[config.mk]
export PLATFORM = asap7
export DESIGN_NAME = pipeline_ctrl_flat
export DESIGN_NICKNAME = d
export VERILOG_FILES = /design/src/rtl/pipeline_ctrl_pkg.sv /design/src/rtl/pipeline_ctrl_if.sv /design/src/rtl/pipeline_ctrl_sat_counter.sv /design/src/rtl/pipeline_ctrl.sv /design/src/flat_wrapper.sv
export SDC_FILE = /design/constraint.sdc
export NUM_CORES = 1
export LEC_CHECK = 0
export ABC_AREA = 1
export BUFFER_PORTS_ARGS = -buffer_cell BUFx2_ASAP7_75t_R
export CORE_MARGIN = 0.75
export CORE_UTILIZATION = 42
export CORNER = TC
export DETAILED_ROUTE_END_ITERATION = 8
export HOLD_SLACK_MARGIN = 10.0
export PLACE_DENSITY = 0.75
export SKIP_CTS_REPAIR_TIMING = 1
export SLEW_MARGIN = 20
export SYNTH_ARGS = -nofsm -noshare
export SYNTH_HDL_FRONTEND = slang
export SYNTH_SLANG_ARGS = --single-unit
[constraint.sdc]
# times in ps, capacitances in fF
create_clock -name clk -period 320 [get_ports clk]
set_input_delay 16 -clock clk [delete_from_list [all_inputs] [get_ports clk]]
set_output_delay 16 -clock clk [all_outputs]
set_load 5 [all_outputs]
[src/rtl/pipeline_ctrl_pkg.sv]
// Shared types for the MINAv2 pipeline stall/flush sequencer.
package pipeline_ctrl_pkg;

  typedef enum logic [1:0] {
    RUN      = 2'd0,
    MEM_WAIT = 2'd1,
    HALTED   = 2'd2
  } ctrl_state_e;

  // One bundle of per-register hold/kill controls consumed by the stages.
  typedef struct packed {
    logic stall_ia;
    logic stall_if_id;
    logic stall_id_ex;
    logic stall_ex_mem;
    logic bubble_mem_wb;
    logic flush_if_id;
    logic flush_id_ex;
  } pipe_ctrl_t;

  localparam pipe_ctrl_t PIPE_IDLE = '0;

  // Wait timer width: must hold values up to the timeout limit.
  function automatic int unsigned timer_width(input int unsigned limit);
    if (limit < 1) return 1;
    return $clog2(limit + 1);
  endfunction

endpackage

[src/rtl/pipeline_ctrl_if.sv]
// Hazard/handshake inputs and stall/flush controls of the pipeline sequencer.
interface pipeline_ctrl_if #(
  parameter int unsigned CNT_W = 32
);
  logic             load_hazard;
  logic             branch_taken;
  logic             imem_ack;
  logic             dmem_req;
  logic             dmem_ack;
  logic             halt_req;
  logic             stall_ia;
  logic             stall_if_id;
  logic             stall_id_ex;
  logic             stall_ex_mem;
  logic             bubble_mem_wb;
  logic             flush_if_id;
  logic             flush_id_ex;
  logic             halted;
  logic             bus_error;
  logic [CNT_W-1:0] stall_cycles;

  modport master (
    output load_hazard, branch_taken, imem_ack, dmem_req, dmem_ack, halt_req,
    input  stall_ia, stall_if_id, stall_id_ex, stall_ex_mem, bubble_mem_wb,
           flush_if_id, flush_id_ex, halted, bus_error, stall_cycles
  );

  modport slave (
    input  load_hazard, branch_taken, imem_ack, dmem_req, dmem_ack, halt_req,
    output stall_ia, stall_if_id, stall_id_ex, stall_ex_mem, bubble_mem_wb,
           flush_if_id, flush_id_ex, halted, bus_error, stall_cycles
  );
endinterface

[src/rtl/pipeline_ctrl_sat_counter.sv]
// Saturating up-counter with synchronous clear; sticks at all-ones.
module sat_counter #(
  parameter int unsigned W = 8
) (
  input  logic         clk,
  input  logic         rst,
  input  logic         clr,
  input  logic         inc,
  output logic [W-1:0] q
);

  always_ff @(posedge clk) begin
    if (rst || clr) begin
      q <= '0;
    end else if (inc && (q != '1)) begin
      q <= q + W'(1);
    end
  end

endmodule

[src/rtl/pipeline_ctrl.sv]
// Stall/flush sequencer: merges load-use, branch, IMEM/DMEM handshakes, halt
// and data-bus timeout into one set of per-register pipeline controls.
module pipeline_ctrl
  import pipeline_ctrl_pkg::*;
#(
  parameter int unsigned MEM_TIMEOUT = 255,
  parameter int unsigned CNT_W       = 32
) (
  input  logic             clk,
  input  logic             rst,
  pipeline_ctrl_if.slave   bus
);

  localparam int unsigned TIMER_W = timer_width(MEM_TIMEOUT);

  ctrl_state_e        state;
  ctrl_state_e        state_nxt;
  pipe_ctrl_t         ctrl;
  logic [TIMER_W-1:0] timer;
  logic [CNT_W-1:0]   cnt;
  logic               mem_stall;
  logic               timeout;
  logic               timer_clr;
  logic               timer_inc;
  logic               cnt_inc;
  logic               halted_q;
  logic               bus_error_q;

  // An outstanding data access freezes everything up to EX/MEM until acked.
  assign mem_stall = !bus.dmem_ack &&
                     (((state == RUN) && bus.dmem_req) || (state == MEM_WAIT));
  // Last permitted wait cycle passing without an ack.
  assign timeout   = (state == MEM_WAIT) && !bus.dmem_ack &&
                     (timer == TIMER_W'(MEM_TIMEOUT - 1));

  always_ff @(posedge clk) begin
    if (rst) state <= RUN;
    else     state <= state_nxt;
  end

  always_comb begin
    state_nxt = state;
    case (state)
      RUN: begin
        if (mem_stall)         state_nxt = MEM_WAIT;
        else if (bus.halt_req) state_nxt = HALTED;
      end
      MEM_WAIT: begin
        if (timeout)           state_nxt = HALTED;
        else if (bus.dmem_ack) state_nxt = bus.halt_req ? HALTED : RUN;
      end
      HALTED:  state_nxt = HALTED;
      default: state_nxt = RUN;
    endcase
  end

  // Priority: halted > memory wait > branch > load-use > fetch wait.
  always_comb begin
    ctrl = PIPE_IDLE;
    if (!rst) begin
      if (state == HALTED) begin
        ctrl.stall_ia     = 1'b1;
        ctrl.stall_if_id  = 1'b1;
        ctrl.stall_id_ex  = 1'b1;
        ctrl.stall_ex_mem = 1'b1;
      end else if (mem_stall) begin
        ctrl.stall_ia      = 1'b1;
        ctrl.stall_if_id   = 1'b1;
        ctrl.stall_id_ex   = 1'b1;
        ctrl.stall_ex_mem  = 1'b1;
        ctrl.bubble_mem_wb = 1'b1;
      end else if (bus.branch_taken) begin
        ctrl.flush_if_id = 1'b1;
        ctrl.flush_id_ex = 1'b1;
      end else if (bus.load_hazard) begin
        ctrl.stall_ia    = 1'b1;
        ctrl.stall_if_id = 1'b1;
        ctrl.flush_id_ex = 1'b1;
      end else if (!bus.imem_ack) begin
        ctrl.stall_ia    = 1'b1;
        ctrl.flush_if_id = 1'b1;
      end
    end
  end

  always_ff @(posedge clk) begin
    if (rst) begin
      halted_q    <= 1'b0;
      bus_error_q <= 1'b0;
    end else begin
      halted_q <= (state_nxt == HALTED);
      if (timeout) bus_error_q <= 1'b1;
    end
  end

  assign timer_clr = (state == RUN) && (state_nxt == MEM_WAIT);
  assign timer_inc = (state == MEM_WAIT);
  assign cnt_inc   = ctrl.stall_ia && (state != HALTED);

  sat_counter #(.W(TIMER_W)) u_wait_timer (
    .clk (clk),
    .rst (rst),
    .clr (timer_clr),
    .inc (timer_inc),
    .q   (timer)
  );

  sat_counter #(.W(CNT_W)) u_stall_cnt (
    .clk (clk),
    .rst (rst),
    .clr (1'b0),
    .inc (cnt_inc),
    .q   (cnt)
  );

  assign bus.stall_ia      = ctrl.stall_ia;
  assign bus.stall_if_id   = ctrl.stall_if_id;
  assign bus.stall_id_ex   = ctrl.stall_id_ex;
  assign bus.stall_ex_mem  = ctrl.stall_ex_mem;
  assign bus.bubble_mem_wb = ctrl.bubble_mem_wb;
  assign bus.flush_if_id   = ctrl.flush_if_id;
  assign bus.flush_id_ex   = ctrl.flush_id_ex;
  assign bus.halted        = halted_q;
  assign bus.bus_error     = bus_error_q;
  assign bus.stall_cycles  = cnt;

endmodule

[src/flat_wrapper.sv]
// flat-port wrapper written by rule: the top's interface ports become plain ports
module pipeline_ctrl_flat import pipeline_ctrl_pkg::*;
#(
  parameter int unsigned MEM_TIMEOUT = 255,
  parameter int unsigned CNT_W       = 32
)
  (clk, rst, bus_load_hazard, bus_branch_taken, bus_imem_ack, bus_dmem_req, bus_dmem_ack, bus_halt_req, bus_stall_ia, bus_stall_if_id, bus_stall_id_ex, bus_stall_ex_mem, bus_bubble_mem_wb, bus_flush_if_id, bus_flush_id_ex, bus_halted, bus_bus_error, bus_stall_cycles);
  pipeline_ctrl_if #(.CNT_W(CNT_W)) bus_i ();
  input  logic clk;
  input  logic rst;
  input wire logic [$bits(bus_i.load_hazard)-1:0] bus_load_hazard;
  input wire logic [$bits(bus_i.branch_taken)-1:0] bus_branch_taken;
  input wire logic [$bits(bus_i.imem_ack)-1:0] bus_imem_ack;
  input wire logic [$bits(bus_i.dmem_req)-1:0] bus_dmem_req;
  input wire logic [$bits(bus_i.dmem_ack)-1:0] bus_dmem_ack;
  input wire logic [$bits(bus_i.halt_req)-1:0] bus_halt_req;
  output wire logic [$bits(bus_i.stall_ia)-1:0] bus_stall_ia;
  output wire logic [$bits(bus_i.stall_if_id)-1:0] bus_stall_if_id;
  output wire logic [$bits(bus_i.stall_id_ex)-1:0] bus_stall_id_ex;
  output wire logic [$bits(bus_i.stall_ex_mem)-1:0] bus_stall_ex_mem;
  output wire logic [$bits(bus_i.bubble_mem_wb)-1:0] bus_bubble_mem_wb;
  output wire logic [$bits(bus_i.flush_if_id)-1:0] bus_flush_if_id;
  output wire logic [$bits(bus_i.flush_id_ex)-1:0] bus_flush_id_ex;
  output wire logic [$bits(bus_i.halted)-1:0] bus_halted;
  output wire logic [$bits(bus_i.bus_error)-1:0] bus_bus_error;
  output wire logic [$bits(bus_i.stall_cycles)-1:0] bus_stall_cycles;
  assign bus_i.load_hazard = bus_load_hazard;
  assign bus_i.branch_taken = bus_branch_taken;
  assign bus_i.imem_ack = bus_imem_ack;
  assign bus_i.dmem_req = bus_dmem_req;
  assign bus_i.dmem_ack = bus_dmem_ack;
  assign bus_i.halt_req = bus_halt_req;
  assign bus_stall_ia = bus_i.stall_ia;
  assign bus_stall_if_id = bus_i.stall_if_id;
  assign bus_stall_id_ex = bus_i.stall_id_ex;
  assign bus_stall_ex_mem = bus_i.stall_ex_mem;
  assign bus_bubble_mem_wb = bus_i.bubble_mem_wb;
  assign bus_flush_if_id = bus_i.flush_if_id;
  assign bus_flush_id_ex = bus_i.flush_id_ex;
  assign bus_halted = bus_i.halted;
  assign bus_bus_error = bus_i.bus_error;
  assign bus_stall_cycles = bus_i.stall_cycles;
  pipeline_ctrl #(.MEM_TIMEOUT(MEM_TIMEOUT), .CNT_W(CNT_W)) u_core (.clk(clk), .rst(rst), .bus(bus_i));
endmodule
Yosys cells after proc, flatten, opt, wreduce, memory -nomap -nowiden --
Index checks and enable logic that the tools add are counted.
Word-level totals: logic and storage cells 45, bits of input ports 8, bits in registers 44, output and inout bits 41
Cells by class: mux-type cells 18, add/subtract/negate cells 2, reduce and logical (&&, ||, !) cells 12, eq/ne operators 8
Operators with widths (number):
- $add A32 B1 Y32 const B | 1
- $ne A32 B32 Y1 const B | 1
- $mux W2 | 9
- $add A8 B1 Y8 const B | 1
- $eq A8 B8 Y1 const B | 1
- $logic_and A1 B1 Y1 | 8
- $ne A8 B8 Y1 const B | 1
- $mux W7 | 1
- $mux W3 | 2
- $pmux W2 S3 | 1
- $eq A2 B1 Y1 const B | 2
- $eq A2 B2 Y1 const B | 2
- $mux W1 | 4
- $mux W4 | 1
- $logic_not A2 Y1 | 1
- $logic_or A1 B1 Y1 | 2
- $ne A2 B2 Y1 const B | 1
- $logic_not A1 Y1 | 1

Logic depth before layout (Yosys ltp) --
Gate-level depths: netlist of run 1.
depth after elaboration 9, depth in mapped cells 11, gate-level depth less buffers 9

Hierarchy --
A second synthesis of run 1 with hierarchy kept.
Second synthesis, totals: cells, all modules 453, area total of the unflattened synthesis 51.117 µm²
Modules (own cells, without submodules):
- sat_counter at u_core.u_stall_cnt | instances 1, seq. area each 9.331 µm², cells each 342, area an instance 38.185 µm²
- sat_counter at u_core.u_wait_timer | instances 1, seq. area each 2.333 µm², cells each 65, area an instance 8.194 µm²
- pipeline_ctrl | instances 1, seq. area each 0.875 µm², cells each 46, area an instance 4.738 µm²

Least setup slack after synthesis of run 1 --
OpenSTA, ideal clock, no wires.
path kind register to register, start register u_core.state[0], end register u_core.u_stall_cnt.q[4], slack 9.8 ps, cell stages (with the launch flop) 11, arrival time 288.6 ps, data required time 298.4 ps, path buffers 1, period minus slack after synthesis 310.2 ps, library setup time 21.6 ps, cell sequence DFFHQNx1 > INVx4 > NOR2x1 > INVx2 > OAI21x1 > OAI21x1 > AOI21x1 > NAND2x2 > BUFx6f > NAND2x1 > AOI21x1
Between the ends: longest elaborated chain between the ends 9, elaborated cells between the ends (all ways) 12, classes of those cells eq/ne (3); mux (3); reduce/logical (6)
RTL lines:
- from (decl) | RTL line pipeline_ctrl.sv:16 | ctrl_state_e state;
- from (signal assigned) | RTL line pipeline_ctrl.sv:38 | else state <= state_nxt;
- $logic_not A2 Y1 | RTL line pipeline_ctrl.sv:31 | (((state == RUN) && bus.dmem_req) || (state == MEM_WAIT));
- $logic_and A1 B1 Y1 | RTL line pipeline_ctrl.sv:31
- $logic_or A1 B1 Y1 | RTL line pipeline_ctrl.sv:31
- $logic_and A1 B1 Y1 | RTL line pipeline_ctrl.sv:30 | assign mem_stall = !bus.dmem_ack &&
- $mux W2 | RTL line pipeline_ctrl.sv:66 | end else if (mem_stall) begin
- $mux W4 | RTL line pipeline_ctrl.sv:61 | if (state == HALTED) begin
- $mux W7 | RTL line pipeline_ctrl.sv:60 | if (!rst) begin
- $logic_and A1 B1 Y1 (*) | RTL line pipeline_ctrl.sv:98 | assign cnt_inc = ctrl.stall_ia && (state != HALTED);
- $logic_and A1 B1 Y1 (*) | RTL line pipeline_ctrl_sat_counter.sv:15 | end else if (inc && (q != '1)) begin
- to (signal assigned) | RTL line pipeline_ctrl_sat_counter.sv:16 | q <= q + W'(1);
- to (decl) | RTL line pipeline_ctrl_sat_counter.sv:9 | output logic [W-1:0] q
Mark *: on every way between the ends. The rest lies on a longest branch, timed or not. A chain may end at the register's enable or synchronous reset.

Worst setup path in the final report of run 1 --
start register u_core.u_stall_cnt.q[3], end register u_core.u_stall_cnt.q[19]
Between the ends: longest elaborated chain between the ends 2, elaborated cells between the ends (all ways) 3, classes of those cells add/sub (1); eq/ne (1); reduce/logical (1)
RTL lines:
- branches (longest 2 deep; another with $add A32 B1 Y32)
Parallel ways; which one is timed is not known.

==> reports/summary.md, run 1 <==
For this block, the initial DRC count from the detailed router was 67. The initial standard-cell utilization of the core was 0.431. The run gives 0.000108 W as the net switching power. The die is 12.0 um wide. Relative to the synthesized area, the layout overhead comes to 16.1%. The tools report the total number of yosys warnings as 1. The synthesized flop and latch total is 43.

For the register-to-register setup slack, the log shows 17 ps. In this run the static leakage power is 46.5 nW. The estimated wirelength of the detail-placed design is 722 um. For this run, the detailed router's first-pass iteration total came to 2. The worst setup path is launched from a flop. The die is 12.0 um tall.

Switching fraction of total power: 0.336. The worst hold path class was input pin to flop. Dividing total power by cell area gives a power density of 6020 nW/um^2. Pin placement for this block handled 49 I/O pins. In this run the deepest clock path goes through 2 buffers. Max-cap violations in this run came to 0. The congestion estimate from routability-driven global placement came to 0.556. Leftover overflow at the end of global routing: 0. The power share of the clock group was 0.211. The clock reaches the later pin of the worst-skew pair after 55 ps.

The via count of the first global-routing pass came out at 3,337. For the H-tree depth reported by CTS, the log shows 2. In this run the critical register-to-register path is captured at u_core.u_stall_cnt.q[19]. In this run the standard cell core region covers 107 sq um. The tree is rooted in a BUFx2_ASAP7_75t_R.

After detailed routing, the total wire length is 877 um. Derived from the worst setup path, the maximum achievable clock frequency is 3.30 GHz. Across the VDD grid, the largest voltage drop is 0.00210 V.

Setup repair after global routing left no endpoint under its margin. The final setup skew is 5.37 ps. The die covers 143 sq um. The capture point of the worst path is u_core.u_stall_cnt.q[19]. For the final routed database, the setup TNS stands at 0 ps. The routed layout has 3,353 vias.

The worst-case headroom to the max-slew limit was 0.728. Data arrives at the worst endpoint at 343 ps. Yosys attributes the largest share of cell area to DFFHQNx1_ASAP7_75t_R, NOR2x1_ASAP7_75t_R, NAND2x1_ASAP7_75t_R, AOI21x1_ASAP7_75t_R, OAI21x1_ASAP7_75t_R. The first global-routing pass estimated 1490 um of wire. The logs give 46.1 sq um for the synthesized area and 360 ps for the critical path data required time. CTS buffer count: 5. At the end of the flow, the number of nets in the layout was 482. The synthesized design spends more area on one cell type than any other, namely DFFHQNx1_ASAP7_75t_R. The max-slew violation count is 0, and the peak fanout along the critical path is 18.

Hold timing on the final database bottoms out at a slack of 8.67 ps. For this run, design rule violations remaining after detail routing come to 0. Via-per-instance ratio: 6.11. The run gives 0.272 as the register area share after synthesis. After technology mapping, the gate count stands at 402.

After detailed routing, the average wire length per cell comes to 1.60 um. Entering global routing, the biggest net connects 19 pins. The combinational power share was 0.263; the count of buffers from port buffering was 48. The repair_antennas step left the layout with diodes totalling 0. The number of hold-slack violations in the final timing report came out at 0. Setup violations remaining at the end of the flow were counted as 0.

TritonCTS built the clock tree. Clock-pin slew was measured on the worst setup and hold paths at 38 ps. The residual antenna-violating net count after detailed routing was 0; the actual transition at the worst max-transition pin was 87.1 ps.

The tools report the type of destination of the critical path as a flop. The proportion of power drawn by flip-flops and latches is 0.526. The number of cells on the worst reg-to-reg path was 9.

Synthesis produced a netlist with a net count of 410. Start of the worst register-to-register path: u_core.u_stall_cnt.q[3]. The layout cell share with drive strength beyond 1 is 0.307, and the placement row count is 38.

The average cell area after synthesis was 0.115 sq um; the clock sink count was 43. The layout has 585 filler cells. Start-to-end type of the worst setup path: flop to flop. Final critical-path share of the clock period: 0.948. Cell internal power was estimated by the tool at 0.000214 W.

The flow ran to the end, and the final reports show no timing, DRC or antenna violations. The clock period could shrink to 303 ps. The count of distinct cell types in the synthesized netlist was 27.

The run gives 0.0772 as the global router's overall resource usage. The critical path starts at u_core.u_stall_cnt.q[3]. The area share of the leading cell type in the synthesized netlist is 0.272.
cells in the final DEF (no fill, tap or decap):
| cell | netlist | routed |
|---|---|---|
| OAI21x1_ASAP7_75t_R | 22 | 22 |
| AO21x1_ASAP7_75t_R | 9 | 9 |
| BUFx3_ASAP7_75t_R | 0 | 24 |
| AO22x1_ASAP7_75t_R | 1 | 1 |
| AND4x1_ASAP7_75t_R | 1 | 1 |
| AOI211x1_ASAP7_75t_R | 2 | 2 |
| NOR2x1_ASAP7_75t_R | 77 | 77 |
| BUFx6f_ASAP7_75t_R | 4 | 2 |
| AND3x1_ASAP7_75t_R | 3 | 3 |
| NAND3x1_ASAP7_75t_R | 5 | 5 |
| NOR2x2_ASAP7_75t_R | 7 | 7 |
| OR2x2_ASAP7_75t_R | 2 | 2 |
| NAND2x2_ASAP7_75t_R | 3 | 3 |
| BUFx2_ASAP7_75t_R | 6 | 56 |
| AND2x2_ASAP7_75t_R | 14 | 14 |
| XOR2x2_ASAP7_75t_R | 13 | 13 |
| INVx4_ASAP7_75t_R | 2 | 2 |
| OR4x1_ASAP7_75t_R | 2 | 2 |
| OR3x1_ASAP7_75t_R | 2 | 2 |
| INVx1_ASAP7_75t_R | 50 | 50 |
| AOI221x1_ASAP7_75t_R | 1 | 1 |
| DFFHQNx1_ASAP7_75t_R | 43 | 43 |
| NOR3x1_ASAP7_75t_R | 4 | 4 |
| NAND2x1_ASAP7_75t_R | 72 | 72 |
| AOI21x1_ASAP7_75t_R | 34 | 34 |
| INVx2_ASAP7_75t_R | 11 | 11 |
| OA21x2_ASAP7_75t_R | 11 | 11 |
critical path, stage by stage, from the launching register on:
cell and delay, ps:
DFFHQNx1_ASAP7_75t_R 74, NOR2x1_ASAP7_75t_R 24, NAND2x2_ASAP7_75t_R 21, NOR2x1_ASAP7_75t_R 23, NAND2x1_ASAP7_75t_R 25, NOR2x1_ASAP7_75t_R 35, NOR2x2_ASAP7_75t_R 19, BUFx6f_ASAP7_75t_R 32
OAI21x1_ASAP7_75t_R 18, AOI21x1_ASAP7_75t_R 14
power by group through the flow:
stage	Combinational, W	Sequential (W)	Clock, W
3_3_place_gp	0.0000836	0.000177	0
5_1_grt	0.0000886	0.000170	0.0000737
4_1_cts	0.0000844	0.000170	0.0000695
2_1_floorplan	0.0000658	0.000178	0
3_5_place_dp	0.0000842	0.000177	0
6_report	0.0000846	0.000169	0.0000680
synth_stat cells:
cell,n
NAND2x2_ASAP7_75t_R,3
BUFx2_ASAP7_75t_R,6
AOI211x1_ASAP7_75t_R,2
DFFHQNx1_ASAP7_75t_R,43
OA21x2_ASAP7_75t_R,11
INVx1_ASAP7_75t_R,50
XOR2x2_ASAP7_75t_R,13
INVx4_ASAP7_75t_R,2
AO21x1_ASAP7_75t_R,9
NAND2x1_ASAP7_75t_R,72
BUFx6f_ASAP7_75t_R,4
AND3x1_ASAP7_75t_R,3
AND4x1_ASAP7_75t_R,1
NOR2x1_ASAP7_75t_R,77
INVx2_ASAP7_75t_R,11
BUFx12f_ASAP7_75t_R,1
NOR3x1_ASAP7_75t_R,4
AOI21x1_ASAP7_75t_R,34
NOR2x2_ASAP7_75t_R,7
OR2x2_ASAP7_75t_R,2
OR4x1_ASAP7_75t_R,2
AOI221x1_ASAP7_75t_R,1
NAND3x1_ASAP7_75t_R,5
AND2x2_ASAP7_75t_R,14
AO22x1_ASAP7_75t_R,1
OR3x1_ASAP7_75t_R,2
OAI21x1_ASAP7_75t_R,22
sequential cells by signal, summed over array words and instances, names as in the netlist:
name	cells
u_core.state	1
u_core.u_stall_cnt.q	32
u_core.u_wait_timer.q	8
u_core.bus.bus_error	1
u_core.bus.halted	1
area by class of cell:
type                    instances  area [sq um]  share of cell area
multi-input cells             285          29.3               0.547
flip-flops and latches         43          12.5               0.234
repair buffers                 76          6.04               0.113
inverters                      63          3.00              0.0561
well taps                      76          2.22              0.0414
clock buffers                   6         0.437             0.00817
metal layers:
layer / wire length, um / GRT usage
M2: 354 / 0.178
M3: 441 / 0.160
M4: 63 / 0.0217
M5: 17 / 0.0132
M6: 0 / 0
M7: 0 / 0
kinds of logic after synthesis:
logic type / count (synthesis) / synth area share
AO/OA/AOI/OAI: 80 / 0.198
XOR/XNOR: 13 / 0.0452
buffers and inverters: 74 / 0.0929
flip-flops: 43 / 0.272
AND/OR/NAND/NOR: 192 / 0.392
metrics by stage:
step	instances	cell area (sq um)	power [W]	setup WS [ps]	utilization
2_1_floorplan	402	46.1	0.000243	9.80	-
3_3_place_gp	540	52.9	0.000260	26.2	0.494
3_5_place_dp	540	52.9	0.000261	20.1	0.494
4_1_cts	546	53.3	0.000324	16.0	0.498
5_1_grt	549	53.5	0.000332	2.50	0.501
6_report	549	53.5	0.000322	16.7	0.501
how the worst min path moves through the flow:
stage,depth (start not counted),startpoint,slack (ps),to
after floorplan,2,bus_halt_req,45,u_core.bus.halted
after global placement,1,u_core.u_wait_timer.q[7],54,u_core.u_wait_timer.q[7]
after detailed placement,1,u_core.u_wait_timer.q[7],58,u_core.u_wait_timer.q[7]
after CTS,3,bus_halt_req,-2,u_core.bus.halted
after global routing,4,bus_dmem_req,11,u_core.state[0]
final,4,bus_dmem_req,9,u_core.state[0]
Power figures use the tool's default switching activity.
==> run 2, diff against run 1 <==
--- a/config.mk
+++ b/config.mk
@@ -8,4 +8,5 @@
 export ABC_AREA = 1
 export BUFFER_PORTS_ARGS = -buffer_cell BUFx2_ASAP7_75t_R
+export CORE_ASPECT_RATIO = 0.75
 export CORE_MARGIN = 0.75
 export CORE_UTILIZATION = 42
==> constraint.sdc (replaced) <==
# times in ps, capacitances in fF
create_clock -name clk -period 320 [get_ports clk]
set_input_delay 48 -clock clk [delete_from_list [all_inputs] [get_ports clk]]
set_output_delay 48 -clock clk [all_outputs]
set_load 5 [all_outputs]
==> run 2 against run 1 <==
Critical endpoint is now bus_flush_if_id. Non-clock buffer count grew 1. Wire length decreased by 0.34%. Final cell count decreased by 1.3%. Final area grew 0.52%. Worst setup slack worse by 5.3 ps. Count of clock-buffer cells in the layout grew 2. Sequential share of layout area down 0.12 points. Clock power rose by 46%. Power grew 9.6%. Largest cell class unchanged.
==> reports/summary.md, run 2 (synthesis results as in run 1) <==
The tree is rooted in a BUFx4_ASAP7_75t_R. The final antenna diode count was 0 (unchanged). More flip-flops sit in one register than any other, and that register is u_core.u_stall_cnt.q. The count of buffers from port buffering came out at 48 (unchanged). Start-to-end type of the worst setup path: flop to primary output. The total setup violations reported at the end of the flow is 0 (unchanged). Vertical die dimension: 10.6 um (-12%). Number of vias in the routed layout: 3,317 (-1.1%).

The tools report the total I/O pin count as 49 (unchanged). The top cell types in the final layout, fill and taps aside, are NOR2x1_ASAP7_75t_R, NAND2x1_ASAP7_75t_R, INVx1_ASAP7_75t_R. The flip-flop count of the largest register, all copies and words added works out to 32 (unchanged).

Setup repair after global routing left no endpoint under its margin. Layout cell share with drive strength beyond 1: 0.311 (+0.00437). The power after layout is 0.000353 W (+9.6%).

Final critical-path share of the clock period: 0.965 (+0.0167). The nature of the critical path startpoint was a flop. Most common cell after layout, fill and taps aside: NOR2x1_ASAP7_75t_R. The maximum resistive drop on vdd was 0.00203 V (-3.6%).

The layout-stage area growth over the synthesis result is 16.7%. The path with the worst hold slack has its endpoint at u_core.u_stall_cnt.q[4]. The tools report the setup TNS as 0 ps (unchanged). Number of cells on the worst reg-to-reg path: 9 (unchanged). The leftover overflow at the end of global routing was 0 (unchanged).

In this run the critical register-to-register path is captured at u_core.u_stall_cnt.q[25]. The run gives 483 (+0.21%) as the final layout net count. The largest registers in the layout are u_core.u_stall_cnt.q x32, u_core.u_wait_timer.q x8. The tools report the number of hold-slack violations in the final timing report as 0 (unchanged).

The actual transition at the worst max-transition pin was 79.8 ps (-7.32 ps). The final routed wire length divided by cell count is 1.61 um (+0.95%), and the CTS buffer count is 5 (unchanged). The tools report the global router's overall resource usage as 0.0789 (+0.00167). Endpoint arrival time on the critical path: 261 ps (-83 ps). The tools report the highest achievable clock rate as 3.24 GHz (-1.7%). The run gives 47.6 nW (+2.4%) as the leakage power. The clock sink count came out at 43 (unchanged). The final wirelength was 874 um (-0.34%); the final critical-path required period was 309 ps (+5.34 ps). Placement-stage worst setup slack: 27.8 ps (+7.74 ps). The width of the chip was 13.6 um (+14%).

For the via count of the first global-routing pass, the log shows 3,183 (-4.6%). Peak fanout along the critical path: 4 (-14). The number of filler instances in the final layout is 596 (+1.9%). The power per cell area is 6560 nW/um^2 (+9.1%). The launch point of the worst hold path is rst.

The via-per-instance ratio was 6.12 (+0.20%). The H-tree depth reported by CTS is 2 (unchanged), and the worst hold path cell count is 3 (-1). The overall die area was 144 sq um (+0.23%). The startpoint identified for the worst register-to-register timing path is u_core.u_stall_cnt.q[0]. The count of maximum capacitance violations was 0 (unchanged). TritonCTS built the clock tree.

The logs give 18 (-1) for the largest net degree at the start of global routing and 11.4 ps (-5.34 ps) for the final worst-path setup slack. The critical path data required time is 272 ps (-88 ps). Detailed-routed wire length on M4: 81 um (+29%). Uppermost layer routed: M5.

The logs give 2 (unchanged) for the maximum buffer depth of the clock tree and 58 ps (+3 ps) for the latest clock arrival within the worst-skew pair. The logs give 3.45 ps (-1.91 ps) for the final setup skew and 0 (unchanged) for the residual antenna-violating net count after detailed routing. The run finished with clean final reports.

The logs give 385 um (+8.8%) for the routed length on M2 and 107 sq um (+0.34%) for the core region area. The tools report the placement row count as 33 (-13%). STA classifies the critical path endpoint as a primary output.

The register-to-register setup slack was 25 ps (+9 ps). The post-CTS clock slew at the launch and capture registers of the worst setup and hold paths came out at 25 ps (-13 ps). Detailed-routed wire length on M3: 389 um (-12%). The detailed-routing iteration count for the pre-antenna-repair pass was 4 (+2). Estimated wirelength of the detail-placed design: 728 um (+0.73%).

The worst hold path belongs to the class input pin to flop. The number of violations reported at the end of detailed-routing iteration 0 was 29 (-57%). The tools report the initial standard-cell utilization of the core as 0.430 (-0.00146). The max-slew violation count came out at 0 (unchanged). The wire length of the first global-routing pass is 1440 um (-3.8%), and the remaining routing DRC violations is 0 (unchanged). The logs give 0.751 (+0.0229) for the worst-case headroom to the max-slew limit and 0.566 (+1.9%) for the global placement routability congestion.
## run 2: changes by cell type in the layout (fill, tap and decap cells not counted), sizes merged
cell / change
BUF: +3
## run 2: worst max-delay path by stage
stage,start,to,slack (ps),cells past startpoint
after floorplan,u_core.state[0],u_core.u_stall_cnt.q[4],10,10
after global placement,u_core.u_stall_cnt.q[0],u_core.u_stall_cnt.q[20],32,9
after global routing,u_core.bus.halted,bus_flush_if_id,0.6,7
after detailed placement,u_core.u_stall_cnt.q[0],u_core.u_stall_cnt.q[20],28,9
after CTS,u_core.bus.halted,bus_flush_if_id,6,7
final,u_core.bus.halted,bus_flush_if_id,11,7
## run 2: per-layer routing
metal,global-route usage,vias up
M7,0,-
M6,0,0
M5,0.0161,0
M4,0.0227,26
M3,0.144,170
M2,0.202,1739
M1,-,1382
## run 2: critical path: stages (launching register included)
cell	delay (ps)
DFFHQNx1_ASAP7_75t_R	71
INVx4_ASAP7_75t_R	15
NOR2x2_ASAP7_75t_R	14
OAI21x1_ASAP7_75t_R	20
NAND2x1_ASAP7_75t_R	23
NOR2x1_ASAP7_75t_R	15
AND2x2_ASAP7_75t_R	22
BUFx3_ASAP7_75t_R	23
## run 2: cell type report
cell class | count | area (sq um) | area share
multi-input combinational | 285 | 29.3 | 0.544
sequential | 43 | 12.5 | 0.233
timing repair buffer | 77 | 6.18 | 0.115
inverter | 63 | 3.00 | 0.0558
tap | 66 | 1.92 | 0.0358
clock buffer | 8 | 0.860 | 0.0160
## run 2: per-stage QoR
stage               cells  utilization  cell area (sq um)  hold slack (ps)
finish                542        0.501               53.8             26.8
global placement      532        0.492               52.7             54.1
CTS                   540        0.500               53.6             25.7
floorplan             402            -               46.1             51.7
global route          542        0.501               53.8             25.0
detailed placement    532        0.492               52.7             54.5
## run 2: where the power goes
group | internal [W] | switching [W] | leakage (nW)
registers | 0.000165 | 0.00000549 | 9.47
clock network | 0.0000475 | 0.0000520 | 1.04
logic | 0.0000298 | 0.0000534 | 37.1
